[src/rtl/stream_mux_pkg.sv]
// Shared types for the stream multiplexer.
package stream_mux_pkg;

   typedef enum logic {
      MODE_SELECT = 1'b0,
      MODE_RR     = 1'b1
   } mode_e;

   typedef enum logic {
      ST_IDLE   = 1'b0,
      ST_LOCKED = 1'b1
   } state_e;

endpackage

[src/rtl/stream_mux_if.sv]
// Multi-producer / single-consumer valid-ready bundle for stream_mux.
interface stream_mux_if
   import stream_mux_pkg::*;
#(
   parameter int NUM_CH = 4,
   parameter int WIDTH  = 8
);
   localparam int CH_W = $clog2(NUM_CH);

   logic [NUM_CH-1:0]       in_valid;
   logic [NUM_CH*WIDTH-1:0] in_data;
   logic [NUM_CH-1:0]       in_last;
   logic [NUM_CH-1:0]       in_ready;
   logic                    out_valid;
   logic [WIDTH-1:0]        out_data;
   logic                    out_last;
   logic [CH_W-1:0]         out_ch;
   logic                    out_ready;

   // Producer/consumer side (testbench or surrounding fabric).
   modport master (
      output in_valid, in_data, in_last, out_ready,
      input  in_ready, out_valid, out_data, out_last, out_ch
   );

   // Multiplexer side.
   modport slave (
      input  in_valid, in_data, in_last, out_ready,
      output in_ready, out_valid, out_data, out_last, out_ch
   );
endinterface

[src/rtl/stream_mux_rr_pick.sv]
// Combinational round-robin picker: first set request at or above ptr, wrapping.
module rr_pick
   import stream_mux_pkg::*;
#(
   parameter int NUM_CH = 4,
   localparam int CH_W  = $clog2(NUM_CH)
) (
   input  logic [NUM_CH-1:0] req,
   input  logic [CH_W-1:0]   ptr,
   output logic              found,
   output logic [CH_W-1:0]   idx
);

   // Rotation, priority encode and un-rotation folded into one scan:
   // position j of the rotated vector is channel (ptr + j) mod NUM_CH.
   always_comb begin
      int unsigned k;
      found = 1'b0;
      idx   = '0;
      for (int unsigned j = 0; j < NUM_CH; j++) begin
         k = j + 32'(ptr);
         if (k >= NUM_CH) k = k - NUM_CH;
         if (!found && req[k]) begin
            found = 1'b1;
            idx   = CH_W'(k);
         end
      end
   end

endmodule

[src/rtl/stream_mux.sv]
// N-channel packet-aware stream multiplexer with registered output stage.
module stream_mux
   import stream_mux_pkg::*;
#(
   parameter int NUM_CH = 4,
   parameter int WIDTH  = 8,
   localparam int CH_W  = $clog2(NUM_CH)
) (
   input  logic            clk,
   input  logic            rst_n,
   input  logic            mode,
   input  logic [CH_W-1:0] sel,
   output logic            busy,
   stream_mux_if.slave     bus
);

   state_e          state;
   logic [CH_W-1:0] grant;
   logic [CH_W-1:0] rr_ptr;

   logic            load;
   logic            rr_found;
   logic [CH_W-1:0] rr_idx;
   logic            sel_found;
   logic            cand_found;
   logic [CH_W-1:0] cand_idx;
   logic            active_found;
   logic [CH_W-1:0] active_idx;
   logic            src_valid;
   logic            src_last;
   logic [WIDTH-1:0] src_data;
   logic            xfer;

   rr_pick #(.NUM_CH(NUM_CH)) u_rr_pick (
      .req   (bus.in_valid),
      .ptr   (rr_ptr),
      .found (rr_found),
      .idx   (rr_idx)
   );

   assign load = !bus.out_valid || bus.out_ready;

   // Candidate in IDLE (select or round-robin); the grant owns the mux while LOCKED.
   always_comb begin
      sel_found = 1'b0;
      for (int unsigned i = 0; i < NUM_CH; i++) begin
         if (sel == CH_W'(i) && bus.in_valid[i]) sel_found = 1'b1;
      end
      if (mode == MODE_RR) begin
         cand_found = rr_found;
         cand_idx   = rr_idx;
      end else begin
         cand_found = sel_found;
         cand_idx   = sel;
      end
      if (state == ST_LOCKED) begin
         active_found = 1'b1;
         active_idx   = grant;
      end else begin
         active_found = cand_found;
         active_idx   = cand_idx;
      end
   end

   // Source beat mux and one-hot ready towards the active channel.
   always_comb begin
      src_valid    = 1'b0;
      src_last     = 1'b0;
      src_data     = '0;
      bus.in_ready = '0;
      for (int unsigned i = 0; i < NUM_CH; i++) begin
         if (active_idx == CH_W'(i)) begin
            src_valid       = bus.in_valid[i];
            src_last        = bus.in_last[i];
            src_data        = bus.in_data[i*WIDTH +: WIDTH];
            bus.in_ready[i] = rst_n && load && active_found;
         end
      end
      xfer = load && active_found && src_valid;
   end

   // Packet lock and round-robin pointer; the pointer wraps by compare so odd NUM_CH works.
   always_ff @(posedge clk or negedge rst_n) begin
      if (!rst_n) begin
         state  <= ST_IDLE;
         grant  <= '0;
         rr_ptr <= '0;
      end else if (xfer) begin
         if (src_last) begin
            state  <= ST_IDLE;
            rr_ptr <= (active_idx == CH_W'(NUM_CH - 1)) ? '0 : active_idx + 1'b1;
         end else begin
            state <= ST_LOCKED;
            grant <= active_idx;
         end
      end
   end

   // Output register: load on transfer, otherwise drain when the consumer accepts.
   always_ff @(posedge clk or negedge rst_n) begin
      if (!rst_n) begin
         bus.out_valid <= 1'b0;
         bus.out_data  <= '0;
         bus.out_last  <= 1'b0;
         bus.out_ch    <= '0;
      end else if (xfer) begin
         bus.out_valid <= 1'b1;
         bus.out_data  <= src_data;
         bus.out_last  <= src_last;
         bus.out_ch    <= active_idx;
      end else if (bus.out_ready) begin
         bus.out_valid <= 1'b0;
      end
   end

   assign busy = (state == ST_LOCKED);

endmodule

[src/flat_wrapper.sv]
// flat-port wrapper written by rule: the top's interface ports become plain ports
module stream_mux_flat import stream_mux_pkg::*;
#(
   parameter int NUM_CH = 4,
   parameter int WIDTH  = 8,
   localparam int CH_W  = $clog2(NUM_CH)
)
  (clk, rst_n, mode, sel, busy, bus_in_valid, bus_in_data, bus_in_last, bus_out_ready, bus_in_ready, bus_out_valid, bus_out_data, bus_out_last, bus_out_ch);
  stream_mux_if #(.NUM_CH(NUM_CH), .WIDTH(WIDTH)) bus_i ();
  input  logic clk;
  input  logic rst_n;
  input  logic mode;
  input  logic [CH_W-1:0] sel;
  output logic busy;
  input wire logic [$bits(bus_i.in_valid)-1:0] bus_in_valid;
  input wire logic [$bits(bus_i.in_data)-1:0] bus_in_data;
  input wire logic [$bits(bus_i.in_last)-1:0] bus_in_last;
  input wire logic [$bits(bus_i.out_ready)-1:0] bus_out_ready;
  output wire logic [$bits(bus_i.in_ready)-1:0] bus_in_ready;
  output wire logic [$bits(bus_i.out_valid)-1:0] bus_out_valid;
  output wire logic [$bits(bus_i.out_data)-1:0] bus_out_data;
  output wire logic [$bits(bus_i.out_last)-1:0] bus_out_last;
  output wire logic [$bits(bus_i.out_ch)-1:0] bus_out_ch;
  assign bus_i.in_valid = bus_in_valid;
  assign bus_i.in_data = bus_in_data;
  assign bus_i.in_last = bus_in_last;
  assign bus_i.out_ready = bus_out_ready;
  assign bus_in_ready = bus_i.in_ready;
  assign bus_out_valid = bus_i.out_valid;
  assign bus_out_data = bus_i.out_data;
  assign bus_out_last = bus_i.out_last;
  assign bus_out_ch = bus_i.out_ch;
  stream_mux #(.NUM_CH(NUM_CH), .WIDTH(WIDTH)) u_core (.clk(clk), .rst_n(rst_n), .mode(mode), .sel(sel), .busy(busy), .bus(bus_i));
endmodule
[config.mk]
export PLATFORM = ihp-sg13g2
export DESIGN_NAME = stream_mux_flat
export DESIGN_NICKNAME = d
export VERILOG_FILES = /design/src/rtl/stream_mux_pkg.sv /design/src/rtl/stream_mux_if.sv /design/src/rtl/stream_mux_rr_pick.sv /design/src/rtl/stream_mux.sv /design/src/flat_wrapper.sv
export SDC_FILE = /design/constraint.sdc
export NUM_CORES = 1
export LEC_CHECK = 0
export ABC_AREA = 1
export BUFFER_PORTS_ARGS = -buffer_cell sg13g2_buf_1
export CORE_ASPECT_RATIO = 0.75
export CORE_MARGIN = 25
export CORE_UTILIZATION = 29
export DETAILED_ROUTE_END_ITERATION = 12
export GPL_TIMING_DRIVEN = 0
export HOLD_SLACK_MARGIN = 0.02
export PLACE_DENSITY = 0.52
export SETUP_SLACK_MARGIN = 0.5
export SLEW_MARGIN = 20
export SYNTH_ARGS = -nofsm -noshare
export SYNTH_HDL_FRONTEND = slang
export SYNTH_SLANG_ARGS = --single-unit
[constraint.sdc]
create_clock -name clk -period 4.3 [get_ports clk]
set_input_delay 0.645 -clock clk [delete_from_list [all_inputs] [get_ports clk]]
set_output_delay 0.645 -clock clk [all_outputs]
set_load 0.02 [all_outputs]
==> results.py, run 1 <==
metrics = {
    "drt": {
        "wl_per_cell_um": 24.3,
        "top_layer_used": "Metal4",
        "vias_per_cell": 5.18,
        "drt_iter0_markers": 43,
        "drc_errors": 0,
        "metal2_length_mm": 3.35,
        "route.vias.total": 1488,
        "final_antenna_net_count": 0,
        "routed-wl-metal4_um": 31,
        "dr.pass1.iters": 4,
        "wl_metal3_mm": 3.61,
        "routed_wl_mm": 6.98,
    },
    "die": {
        "ios": 63,
        "design.die.area_um2": 20200,
        "die_h_um": 130,
        "tap_cells": 0,
        "row_count": 20,
        "initial_core_util_pct": 30.7,
        "die_x_um": 156,
        "fp.coreArea_um2": 7980,
    },
    "global_routing": {
        "grt_pass1_vias": 1639,
        "track_usage_pct": 4.73,
        "overflow": 0,
        "grt_pass1_wl_mm": 10.6,
        "antenna_found_initial": 0,
        "grt_max_degree": 9,
    },
    "clock_network": {
        "clk_path_buf_depth": 2,
        "cts_root_buffer": "buf_4",
        "cts_sinks": 17,
        "h-tree-depth": 2,
        "path_clk_slew_ns": 0.04,
        "postCtsSetupBuffers": 0,
        "tritoncts": "built",
        "cts_resized": 0,
        "hold_buffers": 0,
        "cts_inserted_buffers": 5,
        "clk-insertion-delay-late_ns": 0.18,
    },
    "critical_path": {
        "critical_path_class": "in2out",
        "ff2ff_path_depth": 21,
        "crit_start": "bus_in_valid[3]",
        "end_kind": "output pin",
        "worst-r2r-setup-slack_ns": 1.86,
        "critPathArrivalTime_ns": 2.22,
        "critPathRequiredTime_ns": 3.65,
        "r2r-start": "u_core.rr_ptr[0]",
        "endpoint": "bus_in_ready[3]",
        "cp_max_fo": 8,
        "timing.rr.end": "u_core.bus.out_ch[1]",
        "cp-start-kind": "input port",
    },
    "hold_path": {
        "hp-class": "reg2reg",
    },
    "pwr": {
        "powerDensity_nw_per_um2": 350,
        "p_clk_share_pct": 7.7,
        "ir_worst_vdd_v": 0.00712,
        "p_leak_nw": 313,
        "combPwrFrac_pct": 58.6,
        "switching_share_pct": 42.6,
        "p_seq_share_pct": 33.8,
        "switchingPower_w": 0.000455,
        "p_int_w": 0.000614,
        "fin_total_pwr_w": 0.00107,
    },
    "timing": {
        "finClkSkew_ns": 0.00414,
        "drv_slew": 0,
        "drv_fanout": 0,
        "worst_slew_pin_slew_ns": 0.320,
        "min_period_over_period_pct": 66.5,
        "slew_headroom_pct": 87.2,
        "max_freq_mhz": 350,
        "rsz0062_at_grt": "no",
        "setup_viol": 0,
        "hold_viol": 0,
        "finalCriticalPeriod_ns": 2.86,
        "setup_tns_ns": 0,
    },
    "logic_synthesis": {
        "synth_nets": 254,
        "synth_cell_type_count": 25,
        "syn_inst": 208,
        "synth.largest_area_cell": "dfrbpq_1",
        "yosysTopAreaCellShare_pct": 34.0,
        "synth_ff_type": "dfrbpq_1",
        "synthTopCellsByArea": "dfrbpq_1, nand2_1, nor2_1",
        "synth_warnings": 1,
        "synthesis.area_um2": 2450,
        "yosysSeqAreaShare_pct": 34.0,
        "syn_area_per_cell_um2": 11.8,
        "ys_ff_latch": 17,
    },
    "finish": {
        "synthToLayoutAreaGrowth_pct": 24.6,
        "drive_above_1_share_pct": 9.41,
        "finalNetCount": 332,
        "num_antenna_cells": 0,
    },
    "status": {
        "outcome": "completed",
    },
    "place": {
        "routabilityCongestion": 0.551,
        "io_buffers": 62,
        "dpl.hpwl_mm": 6.00,
    },
    "run": {
        "cap_violations": 0,
    },
}
-- critical path, cell delays in order --
cell,delay (ns)
buf_1,0.10
inv_1,0.06
nand2_1,0.04
nand2_1,0.07
nand2_1,0.07
inv_1,0.06
nor2_1,0.08
nand2_2,0.06
nand2_1,0.04
nand3_1,0.12
nand2_1,0.07
nand2_2,0.13
nor2_1,0.12
buf_2,0.12
buf_1,0.17
inv_1,0.06
nor2_1,0.06
buf_1,0.14
-- how the worst min path moves through the flow --
stage / start / endpoint / depth (start not counted)
global route: u_core.bus.out_data[1] / u_core.bus.out_data[1] / 2
detailed placement: u_core.grant[1] / u_core.grant[1] / 2
floorplan: u_core.grant[1] / u_core.grant[1] / 2
finish: u_core.grant[0] / u_core.grant[0] / 2
global placement: u_core.grant[0] / u_core.grant[0] / 2
CTS: u_core.grant[1] / u_core.grant[1] / 2
-- logic make-up after synthesis --
family / synth area share, %
and+or+nand+nor: 42.3
xor gates and xnor gates: 1.18
DFF: 34.0
AOI/OAI and AO/OA: 13.4
buffers and inverters: 9.18
-- sequential cells by signal (all words and copies together), names as in the netlist --
| signal | flops |
|---|---|
| u_core.bus.out_data | 8 |
| u_core.bus.out_ch | 2 |
| u_core.grant | 2 |
| u_core.bus.out_last | 1 |
| u_core.bus.out_valid | 1 |
| u_core.busy | 1 |
| u_core.rr_ptr | 2 |
-- power by group through the flow --
| stage | logic [W] | registers (W) | clock network [W] |
|---|---|---|---|
| 2_1_floorplan | 0.000412 | 0.000390 | 0 |
| 3_3_place_gp | 0.000609 | 0.000365 | 0 |
| 3_5_place_dp | 0.000637 | 0.000364 | 0 |
| 4_1_cts | 0.000638 | 0.000362 | 0.0000848 |
| 5_1_grt | 0.000709 | 0.000368 | 0.0000903 |
| 6_report | 0.000626 | 0.000361 | 0.0000822 |
-- Yosys cell counts (2+ instances only) --
library cell,count
and2_1,5
nor2_1,29
a22oi_1,11
nand2_2,6
dfrbpq_1,17
nor2_2,6
nand2_1,62
nand3_1,10
a21oi_1,12
nand4_1,3
nor2b_2,2
nor2b_1,2
buf_2,2
buf_8,3
inv_1,21
o21ai_1,8
-- layout make-up --
cell class,count,area (um^2)
repair buffers,71,515
multi-input cells,163,1390
clock buffers,5,72.6
flip-flops and latches,17,833
fillers,554,4930
plain buffers,6,103
clock inverters,3,16.3
inverters,22,122
-- per-layer routing --
layer	global-route usage, %	vias up
Metal5	0	-
Metal4	0	0
Metal3	8.89	10
Metal2	10.1	640
Metal1	-	838
-- layout by cell type, fill, tap and decap left out --
| cell | instances |
|---|---|
| a21o_1 | 1 |
| a21oi_1 | 12 |
| a221oi_1 | 1 |
| a22oi_1 | 11 |
| and2_1 | 5 |
| buf_1 | 71 |
| buf_2 | 2 |
| buf_4 | 6 |
| buf_8 | 3 |
| dfrbpq_1 | 17 |
| inv_1 | 24 |
| inv_2 | 1 |
| nand2_1 | 62 |
| nand2_2 | 6 |
| nand2b_1 | 1 |
| nand2b_2 | 1 |
| nand3_1 | 10 |
| nand4_1 | 3 |
| nor2_1 | 29 |
| nor2_2 | 6 |
| nor2b_1 | 2 |
| nor2b_2 | 2 |
| nor3_1 | 1 |
| o21ai_1 | 8 |
| xnor2_1 | 1 |
| xor2_1 | 1 |
-- through the flow --
stage	setup slack (ns)	util [%]	instance area [um^2]	hold WS, ns	std cells
2_1_floorplan	2.00	-	2450	0.266	208
3_3_place_gp	1.58	36.3	2900	0.280	270
3_5_place_dp	1.44	37.2	2970	0.283	279
4_1_cts	1.43	38.3	3060	0.294	287
5_1_grt	1.24	38.3	3060	0.315	287
6_report	1.44	38.3	3060	0.293	287
Note: power is estimated with default switching activity, not from simulation.
==> run 2, diff against run 1 <==
==> constraint.sdc (replaced) <==
create_clock -name clk -period 2.9 [get_ports clk]
set_input_delay 0.435 -clock clk [delete_from_list [all_inputs] [get_ports clk]]
set_output_delay 0.435 -clock clk [all_outputs]
set_load 0.02 [all_outputs]
==> run 2 against run 1 <==
Effect of this change: wire length grew 4.0%; sequential share of layout area down 1.2 points; via count up 3.5%; clock power is 48% higher; non-clock buffer count rose by 14; sequential power increased by 49%; clock skew about the same; combinational power increased by 65%; worst hold slack got worse by 0.0028 ns; global-route usage hardly changed; cell count is 4.9% higher; critical path depth did not move; critical endpoint is now bus_in_ready[1].
==> results.py, run 2 (synthesis results as in run 1) <==
metrics = {
    "global_routing": {
        "overflow": 0,
        "track_usage_pct": 4.76,
        "grt-busiest-layer": "Metal2",
        "grt.metal3_usage_pct": 8.96,
        "grt_pass1_vias": 1646,
        "grt_pass1_wl_mm": 10.6,
        "metal2_usage_pct": 10.1,
        "antenna_found_initial": 0,
        "grt_use_metal4_pct": 0,
        "grt_max_degree": 9,
    },
    "die": {
        "die_x_um": 156,
        "row_count": 20,
        "ios": 63,
        "initial_core_util_pct": 30.7,
        "fp.coreArea_um2": 7980,
        "die_h_um": 130,
        "design.die.area_um2": 20200,
        "tap_cells": 0,
    },
    "critical_path": {
        "crit_chain": "buf_8 > buf_4 > nor2_2 > nor2_1 > nand2_1 > nand2_1 > nor2_1 > nand2_2 > nand2_1 > nand3_1 > nand2_1 > nand2_2 > nor2_2 > buf_4 > buf_4 > inv_1 > nor2_1 > buf_2",
        "critPathRequiredTime_ns": 2.47,
        "slowest_delay_ns": 0.20,
        "critPathArrivalTime_ns": 1.84,
        "cp-start-kind": "flop",
        "cp_max_fo": 8,
        "cp_slowest_cell": "dfrbpq_2",
        "cpMostUsedCell": "nand2_1",
        "critical_path_class": "reg2out",
        "ff2ff_path_depth": 21,
        "end_kind": "output pin",
    },
    "drt": {
        "routed_wl_mm": 7.26,
        "drt_iter0_markers": 51,
        "final_antenna_net_count": 0,
        "vias_per_cell": 5.12,
        "drc_errors": 0,
        "dr.pass1.iters": 4,
        "wl_per_cell_um": 24.1,
        "route.vias.total": 1540,
    },
    "place": {
        "placedCellCount": 279,
        "io_buffers": 62,
        "dp_slack_ns": 0.406,
        "routabilityCongestion": 0.551,
        "dpl.hpwl_mm": 6.00,
    },
    "timing": {
        "drv_fanout": 0,
        "hold_viol": 0,
        "fin_ws_ns": 0.627,
        "drv_slew": 0,
        "rsz0062_at_grt": "no",
        "max_freq_mhz": 440,
        "finalCriticalPeriod_ns": 2.27,
        "slew_headroom_pct": 90.8,
        "worst_slew_pin_slew_ns": 0.230,
        "finClkSkew_ns": 0.00414,
        "min_period_over_period_pct": 78.4,
        "setup_viol": 0,
        "setup_tns_ns": 0,
    },
    "pwr": {
        "p_seq_share_pct": 31.8,
        "switching_share_pct": 42.1,
        "p_clk_share_pct": 7.2,
        "switchingPower_w": 0.000711,
        "combPwrFrac_pct": 61.0,
        "powerDensity_nw_per_um2": 527,
        "p_int_w": 0.000978,
        "ir_worst_vdd_v": 0.00673,
        "p_leak_nw": 305,
    },
    "finish": {
        "fillCellCount": 556,
        "fin_util_pct": 40.1,
        "final_cell_mix": "buf_1, nand2_1, nor2_1, inv_1, dfrbpq_1",
        "largest_register_ff_count": 8,
        "drive_above_1_share_pct": 13.3,
        "synthToLayoutAreaGrowth_pct": 30.7,
        "stdcell_count": 301,
        "finalNetCount": 346,
        "final_common_cell": "buf_1",
        "num_antenna_cells": 0,
        "regMostFlops": "u_core.bus.out_data",
    },
    "clock_network": {
        "cts_sinks": 17,
        "clk-insertion-delay-late_ns": 0.18,
        "clk_path_buf_depth": 2,
        "cts_root_buffer": "buf_4",
        "tritoncts": "built",
        "h-tree-depth": 2,
        "path_clk_slew_ns": 0.04,
        "cts_inserted_buffers": 5,
    },
    "hold_path": {
        "hold_path_depth": 2,
        "hp-class": "reg2reg",
    },
    "status": {
        "outcome": "completed",
    },
    "run": {
        "cap_violations": 0,
    },
}
[run 2: cell type report]
cell class | count | area [um^2] | share of cell area, %
sequential | 17 | 835 | 26.0
inverter | 22 | 122 | 3.79
buffer | 6 | 103 | 3.23
timing repair buffer | 85 | 648 | 20.2
clock inverter | 3 | 16.3 | 0.510
multi-input combinational | 163 | 1410 | 43.9
clock buffer | 5 | 72.6 | 2.27
[run 2: per-stage QoR]
stage	power (W)	hold slack (ns)	cell area, um^2
4_1_cts	0.00162	0.294	3080
5_1_grt	0.00184	0.315	3200
3_5_place_dp	0.00148	0.283	2970
6_report	0.00169	0.290	3200
3_3_place_gp	0.00144	0.280	2900
2_1_floorplan	0.00119	0.266	2450
[run 2: repair_timing]
action	4_1_cts	5_1_grt
setup buffers	2	12
pin swaps	1	3
hold buffers	0	0
gates resized for setup	3	12
endpoints found under the setup margin	10	14
[run 2: critical path: cells and delay by family, from the launching register on]
family | cells | cell delay, ns
flip-flops | 1 | 0.20
AND/OR/NAND/NOR | 12 | 0.89
buffers and inverters | 6 | 0.56
[run 2: power groups by stage]
stage                     clock (W)  sequential (W)  combinational, W
after detailed placement          0        0.000539          0.000944
final                      0.000122        0.000537           0.00103
after CTS                  0.000126        0.000537          0.000961
after floorplan                   0        0.000579          0.000611
after global routing       0.000134        0.000548           0.00116
after global placement            0        0.000541          0.000903
[run 2: metal layers]
metal | wire length, um | vias up
Metal1 | - | 865
Metal2 | 3590 | 675
Metal3 | 3680 | 0
Metal4 | 0 | 0
Metal5 | 0 | -
[run 2: path summary, 6_finish.rpt]
check / start / to / slack (ns)
max: u_core.rr_ptr[0] / bus_in_ready[1] / 0.63
min: u_core.grant[1] / u_core.grant[1] / 0.29
max reg2reg: u_core.rr_ptr[0] / u_core.bus.out_data[3] / 0.75
min reg2reg: u_core.grant[1] / u_core.grant[1] / 0.29
max in group asynchronous: rst_n / u_core.grant[1] / 2.13
min in group asynchronous: rst_n / u_core.bus.out_data[7] / 0.47
==> run 3, diff against run 2 <==
--- a/config.mk
+++ b/config.mk
@@ -13,7 +13,7 @@
 export DETAILED_ROUTE_END_ITERATION = 12
 export GPL_TIMING_DRIVEN = 0
 export HOLD_SLACK_MARGIN = 0.02
-export PLACE_DENSITY = 0.52
+export PLACE_DENSITY = 0.54
 export SETUP_SLACK_MARGIN = 0.5
 export SLEW_MARGIN = 20
 export SYNTH_ARGS = -nofsm -noshare
==> constraint.sdc (replaced) <==
create_clock -name clk -period 1.9 [get_ports clk]
set_input_delay 0.285 -clock clk [delete_from_list [all_inputs] [get_ports clk]]
set_output_delay 0.285 -clock clk [all_outputs]
set_load 0.02 [all_outputs]
==> run 3 against run 2 <==
Effect of this change: the flow now finishes with violations (negative setup slack); critical path depth is 1 lower; global-route usage is 0.19 points higher; power is 96% higher; design area is 18% higher; non-clock buffer count is 13 higher; via count is 4.7% higher; sequential share of layout area is 3.9 points lower; combinational power is 120% higher; largest cell class unchanged.
==> results.py, run 3 (synthesis results as in run 1) <==
metrics = {
    "status": {
        "outcome": "finished, violations left",
        "violations": "negative setup slack",
    },
    "clock_network": {
        "clk_path_buf_depth": 2,
        "path_clk_slew_ns": 0.04,
        "cts_sinks": 17,
        "cts_root_buffer": "buf_4",
        "cts_inserted_buffers": 5,
        "clk-insertion-delay-late_ns": 0.19,
        "tritoncts": "built",
        "h-tree-depth": 2,
    },
    "die": {
        "die_h_um": 130,
        "fp.coreArea_um2": 7980,
        "row_count": 20,
        "ios": 63,
        "design.die.area_um2": 20200,
        "tap_cells": 0,
        "initial_core_util_pct": 30.7,
        "die_x_um": 156,
    },
    "global_routing": {
        "grt_pass1_wl_mm": 11.1,
        "track_usage_pct": 4.95,
        "grt_pass1_vias": 1719,
        "grt_max_degree": 9,
        "overflow": 0,
        "antenna_found_initial": 0,
    },
    "drt": {
        "route.vias.total": 1613,
        "drc_errors": 0,
        "routed_wl_mm": 7.64,
        "drt_iter0_markers": 59,
        "dr.pass1.iters": 4,
        "routed-wl-metal4_um": 139,
        "wl_per_cell_um": 24.3,
        "vias_per_cell": 5.14,
        "metal2_length_mm": 3.87,
        "final_antenna_net_count": 0,
        "wl_metal3_mm": 3.63,
    },
    "finish": {
        "regMostFlops": "u_core.bus.out_data",
        "stdcell_count": 314,
        "multi_input_area_um2": 1500,
        "finalNetCount": 359,
        "final_cell_mix": "buf_1, nand2_1, inv_1, nand2_2, nor2_1",
        "final_common_cell": "buf_1",
        "largest_register_ff_count": 8,
        "regArea_um2": 836,
        "drive_above_1_share_pct": 25.8,
        "fin_util_pct": 47.3,
        "num_antenna_cells": 0,
        "synthToLayoutAreaGrowth_pct": 53.9,
        "fillCellCount": 517,
    },
    "critical_path": {
        "crit_start": "u_core.rr_ptr[0]",
        "ff2ff_path_depth": 21,
        "critPathRequiredTime_ns": 1.62,
        "r2r-start": "u_core.rr_ptr[0]",
        "critical_path_class": "reg2out",
        "cp_max_fo": 8,
        "critPathArrivalTime_ns": 1.65,
        "end_kind": "output pin",
        "cp-start-kind": "flop",
    },
    "place": {
        "dpl.hpwl_mm": 5.99,
        "placedCellCount": 279,
        "dp_slack_ns": -0.525,
        "routabilityCongestion": 0.573,
        "io_buffers": 62,
    },
    "hold_path": {
        "min-delay-start": "u_core.grant[1]",
        "hp-class": "reg2reg",
        "hold_path_depth": 2,
    },
    "timing": {
        "fin_ws_ns": -0.0342,
        "min_period_over_period_pct": 102,
        "finClkSkew_ns": 0.00284,
        "whs_ns": 0.292,
        "worst_slew_pin_slew_ns": 0.242,
        "finalCriticalPeriod_ns": 1.93,
        "drv_slew": 0,
        "hold_viol": 0,
        "rsz0062_at_grt": "yes",
        "setup_viol": 10,
        "slew_headroom_pct": 90.4,
        "max_freq_mhz": 517,
        "drv_fanout": 0,
        "setup_tns_ns": -0.113,
    },
    "pwr": {
        "ir_worst_vdd_v": 0.0130,
        "powerDensity_nw_per_um2": 876,
        "p_leak_nw": 287,
    },
    "run": {
        "cap_violations": 0,
    },
}
-- run 3: timing repair --
action	in CTS	in global routing
endpoints found under the setup margin	21	21
pin swaps	11	12
gates resized for setup	45	26
hold buffers	0	0
setup buffers	20	7
gates cloned	0	0
-- run 3: report_power, final --
group	switching [W]	internal [W]
Clock	0.0000944	0.000101
Combinational	0.00109	0.00119
Sequential	0.0000694	0.000751
Total	0.00126	0.00205
-- run 3: layout make-up --
| cell class | instances | share of cell area, % |
|---|---|---|
| multi-input cells | 163 | 39.6 |
| repair buffers | 98 | 28.1 |
| flip-flops and latches | 17 | 22.2 |
| plain buffers | 6 | 3.94 |
| inverters | 22 | 3.75 |
| clock buffers | 5 | 1.92 |
| clock inverters | 3 | 0.433 |
-- run 3: worst max-delay path: stages, from the launching register on --
cell      delay, ns
dfrbpq_2       0.19
buf_8          0.08
buf_16         0.07
xnor2_1        0.10
buf_2          0.10
nor2_2         0.06
nor2_2         0.05
nand3_1        0.04
nand2_1        0.07
nor2_2         0.07
o21ai_1        0.07
buf_2          0.11
nor2_2         0.11
buf_8          0.11
buf_16         0.07
inv_8          0.02
nor2_2         0.06
buf_8          0.09
-- run 3: worst paths after layout --
check / slack (ns) / end
min: 0.29 / u_core.grant[1]
min in group asynchronous: 0.32 / u_core.bus.out_data[4]
max in group asynchronous: 1.27 / u_core.bus.out_data[5]
min reg2reg: 0.29 / u_core.grant[1]
max: -0.03 / bus_in_ready[1]
max reg2reg: -0.01 / u_core.bus.out_ch[1]
-- run 3: routing by layer --
metal   vias to the layer above  part of all wire, %  GRT usage (%)
Metal1                      889                    -              -
Metal2                      705                   51           10.6
Metal3                       19                   47           9.08
Metal4                        0                  1.8          0.240
Metal5                        -                    0              0
-- run 3: through the flow --
stage          cell area [um^2]  total power (W)
6_report                   3770          0.00331
3_5_place_dp               3020          0.00231
4_1_cts                    3520          0.00293
2_1_floorplan              2510          0.00189
5_1_grt                    3770          0.00353
3_3_place_gp               2960          0.00225
